File: src/rtl/dmem_arbiter.sv
`default_nettype none
// ============================================================================
// Module      : dmem_arbiter
// Description : Round-robin arbiter that grants one core at a time and
//               sequences a single access to a shared synchronous data RAM,
//               returning read data and a one-cycle done pulse to the owner.
// Revision    : 1.0 - initial release
// ============================================================================
module dmem_arbiter #(
    parameter int NCORES  = 4,
    parameter int AW      = 16,
    parameter int DW      = 16,
    parameter int MEM_LAT = 1
) (
    input  logic                 clk,
    input  logic                 rst,
    input  logic [NCORES-1:0]    req,
    input  logic [NCORES-1:0]    we,
    input  logic [NCORES*AW-1:0] addr,
    input  logic [NCORES*DW-1:0] wdata,
    output logic [NCORES-1:0]    gnt,
    output logic [NCORES-1:0]    done,
    output logic [DW-1:0]        rdata,
    output logic                 busy,
    output logic                 mem_en,
    output logic                 mem_we,
    output logic [AW-1:0]        mem_addr,
    output logic [DW-1:0]        mem_wdata,
    input  logic [DW-1:0]        mem_rdata
);

    // Index width for core numbers and counter width for the WAIT countdown
    localparam int IW = (NCORES > 1) ? $clog2(NCORES) : 1;
    localparam int CW = (MEM_LAT > 1) ? $clog2(MEM_LAT) : 1;

    localparam logic [IW-1:0] LAST_IDX = IW'(NCORES - 1);
    localparam logic [CW-1:0] CNT_LOAD = CW'(MEM_LAT - 1);

    typedef enum logic [1:0] {
        S_IDLE   = 2'd0,
        S_ACCESS = 2'd1,
        S_WAIT   = 2'd2,
        S_DONE   = 2'd3
    } state_t;

    state_t          state_q, state_d;
    logic [IW-1:0]   last_q,  last_d;
    logic [CW-1:0]   cnt_q,   cnt_d;
    logic [IW-1:0]   idx_q,   idx_d;
    logic            we_q,    we_d;
    logic [AW-1:0]   addr_q,  addr_d;
    logic [DW-1:0]   wdata_q, wdata_d;
    logic [DW-1:0]   rdata_q, rdata_d;

    // Round-robin search results
    logic [IW-1:0]   rr_cand;
    logic            rr_found;
    logic [IW-1:0]   rr_win;

    // Round-robin search: start one past the last winner, wrap at NCORES-1
    always_comb begin
        rr_found = 1'b0;
        rr_win   = '0;
        rr_cand  = (last_q == LAST_IDX) ? '0 : last_q + 1'b1;
        for (int k = 0; k < NCORES; k++) begin
            if (!rr_found && req[rr_cand]) begin
                rr_found = 1'b1;
                rr_win   = rr_cand;
            end
            rr_cand = (rr_cand == LAST_IDX) ? '0 : rr_cand + 1'b1;
        end
    end

    // Next-state and latched-transaction logic
    always_comb begin
        state_d = state_q;
        last_d  = last_q;
        cnt_d   = cnt_q;
        idx_d   = idx_q;
        we_d    = we_q;
        addr_d  = addr_q;
        wdata_d = wdata_q;
        rdata_d = rdata_q;
        case (state_q)
            S_IDLE: begin
                // Requests are only looked at here; later changes are ignored
                if (rr_found) begin
                    idx_d   = rr_win;
                    we_d    = we[rr_win];
                    addr_d  = addr[rr_win*AW +: AW];
                    wdata_d = wdata[rr_win*DW +: DW];
                    last_d  = rr_win;
                    state_d = S_ACCESS;
                end
            end
            S_ACCESS: begin
                cnt_d   = CNT_LOAD;
                state_d = S_WAIT;
            end
            S_WAIT: begin
                // The last WAIT cycle is the one in which RAM read data is valid
                if (cnt_q == '0) begin
                    if (!we_q) begin
                        rdata_d = mem_rdata;
                    end
                    state_d = S_DONE;
                end else begin
                    cnt_d = cnt_q - 1'b1;
                end
            end
            S_DONE: begin
                state_d = S_IDLE;
            end
            default: begin
                state_d = S_IDLE;
            end
        endcase
    end

    // State and transaction registers; reset abandons any transaction in flight
    always_ff @(posedge clk or posedge rst) begin
        if (rst) begin
            state_q <= S_IDLE;
            last_q  <= LAST_IDX;
            cnt_q   <= '0;
            idx_q   <= '0;
            we_q    <= 1'b0;
            addr_q  <= '0;
            wdata_q <= '0;
            rdata_q <= '0;
        end else begin
            state_q <= state_d;
            last_q  <= last_d;
            cnt_q   <= cnt_d;
            idx_q   <= idx_d;
            we_q    <= we_d;
            addr_q  <= addr_d;
            wdata_q <= wdata_d;
            rdata_q <= rdata_d;
        end
    end

    // Per-core owner and completion indications
    for (genvar i = 0; i < NCORES; i++) begin : g_core
        assign gnt[i]  = (state_q != S_IDLE) && (idx_q == IW'(i));
        assign done[i] = (state_q == S_DONE) && (idx_q == IW'(i));
    end

    // RAM side: address/data/we simply hold the latched values, mem_en qualifies
    assign mem_en    = (state_q == S_ACCESS);
    assign mem_we    = we_q;
    assign mem_addr  = addr_q;
    assign mem_wdata = wdata_q;

    assign rdata = rdata_q;
    assign busy  = (state_q != S_IDLE);

endmodule
`default_nettype wire

File: config.mk
export PLATFORM = ihp-sg13g2
export DESIGN_NAME = dmem_arbiter
export DESIGN_NICKNAME = d
export VERILOG_FILES = /design/src/rtl/dmem_arbiter.sv
export SDC_FILE = /design/constraint.sdc
export NUM_CORES = 1
export LEC_CHECK = 0
export ABC_AREA = 1
export BUFFER_PORTS_ARGS = -buffer_cell sg13g2_buf_2
export CORE_UTILIZATION = 43
export DETAILED_ROUTE_END_ITERATION = 8
export GPL_TIMING_DRIVEN = 0
export PLACE_DENSITY = 0.86
export SLEW_MARGIN = 20
export SYNTH_ARGS = -nofsm -noshare
export SYNTH_HDL_FRONTEND = slang
export SYNTH_SLANG_ARGS = --single-unit
File: constraint.sdc
create_clock -name clk -period 1.3 [get_ports clk]
set_input_delay 0.065 -clock clk [delete_from_list [all_inputs] [get_ports clk]]
set_output_delay 0.065 -clock clk [all_outputs]
set_load 0.005 [all_outputs]
==> flow_metrics.env, run 1 <==
export IMPL_cp_num_buf_inv=8
export IMPL_portBuffers=212
export IMPL_seq_area_frac_synth_pct=40.3
export IMPL_finalSetupViolCount=37
export IMPL_worst_r2r_path_depth=19
export IMPL_synth_common_cells="nand2_1, nand3_1, dfrbpq_1"
export IMPL_cts_inserted_buffers=9
export IMPL_slew_headroom_pct=89.2
export IMPL_rr_endpoint="mem_addr[15]"
export IMPL_status="finished with violations"
export IMPL_via_per_inst=5.68
export IMPL_final_min_clock_period_ns=1.67
export IMPL_grt_pass1_vias=4569
export IMPL_drt_wirelength_per_cell_um=27.7
export IMPL_syn_nets=679
export IMPL_overflow=0
export IMPL_drtIter0Drc=308
export IMPL_final_nets=978
export IMPL_wl_metal3_um=9290
export IMPL_hold_class="in2reg"
export IMPL_place_ws_ns=-0.879
export IMPL_cp_required_ns=1.41
export IMPL_num_antenna_cells=0
export IMPL_cts_sinks=55
export IMPL_crit_family="simple AND/OR/NAND/NOR gates"
export IMPL_drive_gt1_share_pct=47.3
export IMPL_worstHoldStart="mem_rdata[3]"
export IMPL_drc_errors=0
export IMPL_hold_violations=0
export IMPL_fin_ws_ns=-0.371
export IMPL_wl_metal2_um=12100
export IMPL_clock_latency_ns=0.24
export IMPL_cpPeakStageDelay_ns=0.23
export IMPL_dr_pass1_iters=4
export IMPL_worst_hold_path_endpoint="rdata[3]"
export IMPL_worst_pin_slew_ns=0.271
export IMPL_synth_flop_cell="dfrbpq_1"
export IMPL_drv_fanout=0
export IMPL_worstSetupPathType="reg2reg"
export IMPL_yosys_warnings=1
export IMPL_die_area_mm2=0.0255
export IMPL_maxSlewViolCount=0
export IMPL_endpoint_kind="register"
export IMPL_grt_max_degree=9
export IMPL_cts_path_max_buffers=2
export IMPL_dp_hpwl_um=17600
export IMPL_io_pin_count=213
export IMPL_h_tree_depth=3
export IMPL_startpoint_type="register"
export IMPL_hold_depth=2
export IMPL_fmax_mhz=598
export IMPL_cts_root_buffer="buf_4"
export IMPL_coreArea_mm2=0.0150
export IMPL_cts_tree="built"
export IMPL_synth_most_common_cell="nand2_1"
export IMPL_tap_cells=0
export IMPL_period_share_pct=129
export IMPL_wl_metal4_um=1400
export IMPL_die_y_um=160
export IMPL_worstPathCellList="inv_4, buf_4, nand2_1, nand2_1, inv_1, nand2_2, nand2_2, nand2_2, nand3_1, buf_4, nand2_2, buf_8, buf_16, buf_16, buf_16, nand2_2, nand2_2, nand2_1, nand3_1"
export IMPL_synth_distinct_cells=22
export IMPL_synthTopCellsByArea="dfrbpq_1, nand2_1, nand3_1"
export IMPL_syn_inst=525
export IMPL_path_clk_slew_ns=0.06
export IMPL_die_x_um=160
export IMPL_cap_viol_max_count=0
export IMPL_vias=4674
export IMPL_postSynthAreaPerCell_um2=12.7
export IMPL_antenna_found_initial=0
export IMPL_grt_usage_pct=11.3
export IMPL_gp_congestion=0.596
export IMPL_synth_top_area_cell="dfrbpq_1"
export IMPL_crit_fanout=8
export IMPL_critPathArrivalTime_ns=1.78
export IMPL_cp_slowest_cell="dfrbpq_2"
export IMPL_grt_pass1_wl_um=32900
export IMPL_ant_nets=0
export IMPL_regToRegStartpoint="last_q[0]"
export IMPL_violations="setup timing"
export IMPL_drt_total_wl_um=22800
export IMPL_initial_core_util_pct=44.4
export IMPL_cp_common_cell="nand2_2"
export IMPL_ys_ff_latch=55
export IMPL_area_growth_pct=60.0
export IMPL_rows=32
export IMPL_synth_top_cell_area_share_pct=40.3
export IMPL_syn_area_mm2=0.00668
export IMPL_reg2reg_slack_ns=-0.37
export IMPL_finClkSkew_ns=0.00739
export IMPL_rsz0062_at_grt="true"
==> flip-flops by register name (all words and copies together) (netlist names) <==
register / flops
mem_we: 1
last_q: 2
rdata: 16
idx_q: 2
mem_wdata: 16
state_q: 2
mem_addr: 16
==> routing by layer <==
layer / up-vias / GRT usage, % / part of all wire, %
Metal1: 2331 / - / -
Metal2: 2142 / 30.1 / 53
Metal3: 199 / 16.6 / 41
Metal4: 2 / 0.444 / 6.1
Metal5: - / 0 / 0.013
==> cell usage in the layout (no fill, tap or decap), drive strengths merged, types with 2 or more instances in the layout <==
| cell | netlist | routed |
|---|---|---|
| nand2 | 269 | 269 |
| dfrbpq | 55 | 55 |
| nand3 | 102 | 102 |
| buf | 37 | 326 |
| inv | 13 | 14 |
| mux2 | 16 | 16 |
| xor2 | 2 | 2 |
| nor3 | 9 | 9 |
| a21oi | 5 | 5 |
| dlygate4sd3 | 0 | 8 |
| nor2 | 10 | 10 |
==> layout make-up <==
class                           count  area, um^2
Clock buffer                        9         131
Fill cell                         712        4350
Timing Repair Buffer              290        3240
Multi-Input combinational cell    420        3830
Buffer                             35         711
Sequential cell                    55        2700
Inverter                           13        76.2
Clock inverter                      1        5.44
==> metrics by stage <==
stage,std cells,TNS (ns),util (%),hold slack [ns],instance area [um^2]
3_5_place_dp,781,-27.70,59.3,0.258,8920
3_3_place_gp,737,-23.22,57.2,0.259,8600
5_1_grt,823,-15.19,71.1,0.00129,10700
4_1_cts,813,-8.64,68.2,0.00929,10200
6_report,823,-11.10,71.1,0.0271,10700
2_1_floorplan,525,0,-,0.196,6680
==> cells by family (layout without fill, tap and decap cells) <==
family | after synthesis | in the layout | synth area share, %
AND/OR/NAND/NOR | 395 | 395 | 46.4
flip-flops | 55 | 55 | 40.3
buffers and inverters | 50 | 348 | 7.39
multiplexers | 16 | 16 | 4.35
AO/OA/AOI/OAI | 6 | 6 | 0.869
XOR/XNOR | 3 | 3 | 0.652
==> what timing repair did <==
item                                   4_1_cts  5_1_grt
hold buffers                                 0        8
pin swaps                                   12        9
endpoints found under the hold margin        0        8
setup buffers                               25        5
setup endpoints to repair                   37       45
resized for setup                          151       62
==> worst max-delay path by stage <==
| stage | startpoint | end | slack, ns | cells after the start |
|---|---|---|---|---|
| floorplan | last_q[0] | mem_addr[10] | 0.05 | 14 |
| global placement | rst | mem_addr[8] | -0.37 | 2 |
| detailed placement | last_q[0] | mem_addr[2] | -0.88 | 17 |
| CTS | last_q[0] | mem_we | -0.27 | 17 |
| global route | last_q[0] | mem_addr[15] | -0.48 | 19 |
| finish | last_q[0] | mem_addr[15] | -0.37 | 19 |
Power of run 1 is not shown: default switching activity piles up to over one toggle a cycle in this logic, so the estimate is an artifact.
==> inputs of run 2 (changes only) <==
- CORE_ASPECT_RATIO: not set -> 2
==> flow_metrics.env, run 2 (same netlist as run 1, synthesis figures left out) <==
export IMPL_cts_root_buffer="buf_8"
export IMPL_initial_core_util_pct=43.7
export IMPL_hold_class="in2reg"
export IMPL_cts_tree="built"
export IMPL_ant_nets=0
export IMPL_dr_pass1_iters=4
export IMPL_drtIter0Drc=392
export IMPL_critPathArrivalTime_ns=1.64
export IMPL_drt_wirelength_per_cell_um=29.3
export IMPL_rows=46
export IMPL_cts_sinks=55
export IMPL_drc_errors=0
export IMPL_worstSetupPathType="reg2reg"
export IMPL_path_clk_slew_ns=0.03
export IMPL_portBuffers=212
export IMPL_maxSlewViolCount=0
export IMPL_crit_fanout=8
export IMPL_final_min_clock_period_ns=1.61
export IMPL_antenna_found_initial=0
export IMPL_num_antenna_cells=0
export IMPL_finalSetupViolCount=37
export IMPL_grt_pass1_vias=4490
export IMPL_cp_required_ns=1.34
export IMPL_grt_pass1_wl_um=34000
export IMPL_via_per_inst=6.02
export IMPL_area_growth_pct=58.4
export IMPL_vias=4849
export IMPL_overflow=0
export IMPL_tap_cells=0
export IMPL_layout_common_cells="buf_2, nand2_1, nand2_2"
export IMPL_drv_fanout=0
export IMPL_status="finished with violations"
export IMPL_rsz0062_at_grt="true"
export IMPL_drive_gt1_share_pct=51.0
export IMPL_gp_congestion=0.595
export IMPL_startpoint_type="register"
export IMPL_reg2reg_slack_ns=-0.31
export IMPL_nFillCells=732
export IMPL_cts_path_max_buffers=2
export IMPL_coreArea_mm2=0.0153
export IMPL_fin_tns_setup_ns=-9.54
export IMPL_period_share_pct=124
export IMPL_cap_viol_max_count=0
export IMPL_violations="setup timing"
export IMPL_die_x_um=123
export IMPL_worst_pin_slew_ns=0.259
export IMPL_grt_max_degree=9
export IMPL_clock_latency_ns=0.18
export IMPL_slew_headroom_pct=89.7
export IMPL_fin_ws_ns=-0.307
export IMPL_die_area_mm2=0.0260
export IMPL_h_tree_depth=3
export IMPL_endpoint_kind="register"
export IMPL_hold_violations=0
export IMPL_grt_usage_pct=11.9
export IMPL_io_pin_count=213
export IMPL_dp_hpwl_um=18500
export IMPL_final_nets=961
export IMPL_layout_commonest_cell="buf_2"
export IMPL_postCtsHoldBufs=0
export IMPL_fmax_mhz=622
export IMPL_die_y_um=211
export IMPL_finClkSkew_ns=0.00310
export IMPL_cts_inserted_buffers=9
export IMPL_drt_total_wl_um=23600
==> run 2: cell count changes in the layout (fill, tap and decap cells not counted), moves of 2 or more <==
cell / change
buf_1: -10
nand2_2: +20
buf_4: -8
buf_16: -3
dlygate4sd3_1: -8
buf_8: +12
inv_2: +2
nand2_1: -20
inv_1: -2
==> run 2: worst max-delay path, cell delays in order, from the launching register on <==
cell and delay [ns]:
dfrbpq_2 0.22, buf_8 0.09, buf_16 0.07, nand2_1 0.08, nand2_2 0.08, nor2_2 0.04, nor2_2 0.07, nand2_1 0.07
nand3_1 0.05, buf_4 0.11, nand2_2 0.07, buf_8 0.09, buf_16 0.08, buf_4 0.09, nand2_1 0.05, nand2_2 0.05
nand2_2 0.04, nand3_1 0.10
==> run 2: through the flow <==
step	setup slack (ns)	hold WS, ns	utilization, %	cell area, um^2	instances
5_1_grt	-0.405	0.0621	69.3	10600	806
3_3_place_gp	-0.350	0.258	56.3	8600	737
2_1_floorplan	0.0504	0.196	-	6680	525
3_5_place_dp	-0.783	0.261	58.4	8920	780
6_report	-0.307	0.0837	69.3	10600	806
4_1_cts	-0.238	0.0684	67.3	10300	805
==> run 2: path summary, 6_finish.rpt <==
check | cells past startpoint | startpoint | end
setup reg to reg | 17 | last_q[0] | mem_wdata[11]
setup / recovery | 17 | last_q[0] | mem_wdata[11]
min in group asynchronous | 3 | rst | state_q[0]
hold reg to reg | 1 | state_q[0] | state_q[1]
hold / removal | 2 | mem_rdata[0] | rdata[0]
max in group asynchronous | 7 | rst | rdata[10]
==> run 2: final cells by class <==
class / instances / area (um^2) / area share (%)
Multi-Input combinational cell: 420 / 3900 / 36.8
Timing Repair Buffer: 275 / 3090 / 29.2
Sequential cell: 55 / 2700 / 25.5
Buffer: 33 / 608 / 5.74
Clock buffer: 9 / 212 / 2.01
Inverter: 13 / 79.8 / 0.754
Clock inverter: 1 / 5.44 / 0.0514
==> run 2: what timing repair did <==
item | 4_1_cts | 5_1_grt
endpoints found under the hold margin | 0 | 0
gates resized for setup | 170 | 67
setup endpoints to repair | 37 | 48
pin swaps | 13 | 12
setup buffers | 17 | 3
==> run 2: routing by layer <==
layer	wire (um)	GRT usage, %	up-vias
Metal2	13100	34.9	2260
Metal3	8490	14.9	294
Metal1	-	-	2293
Metal4	2050	0.701	2
Metal5	18	0	-
Power of run 2 is left out for the same reason.
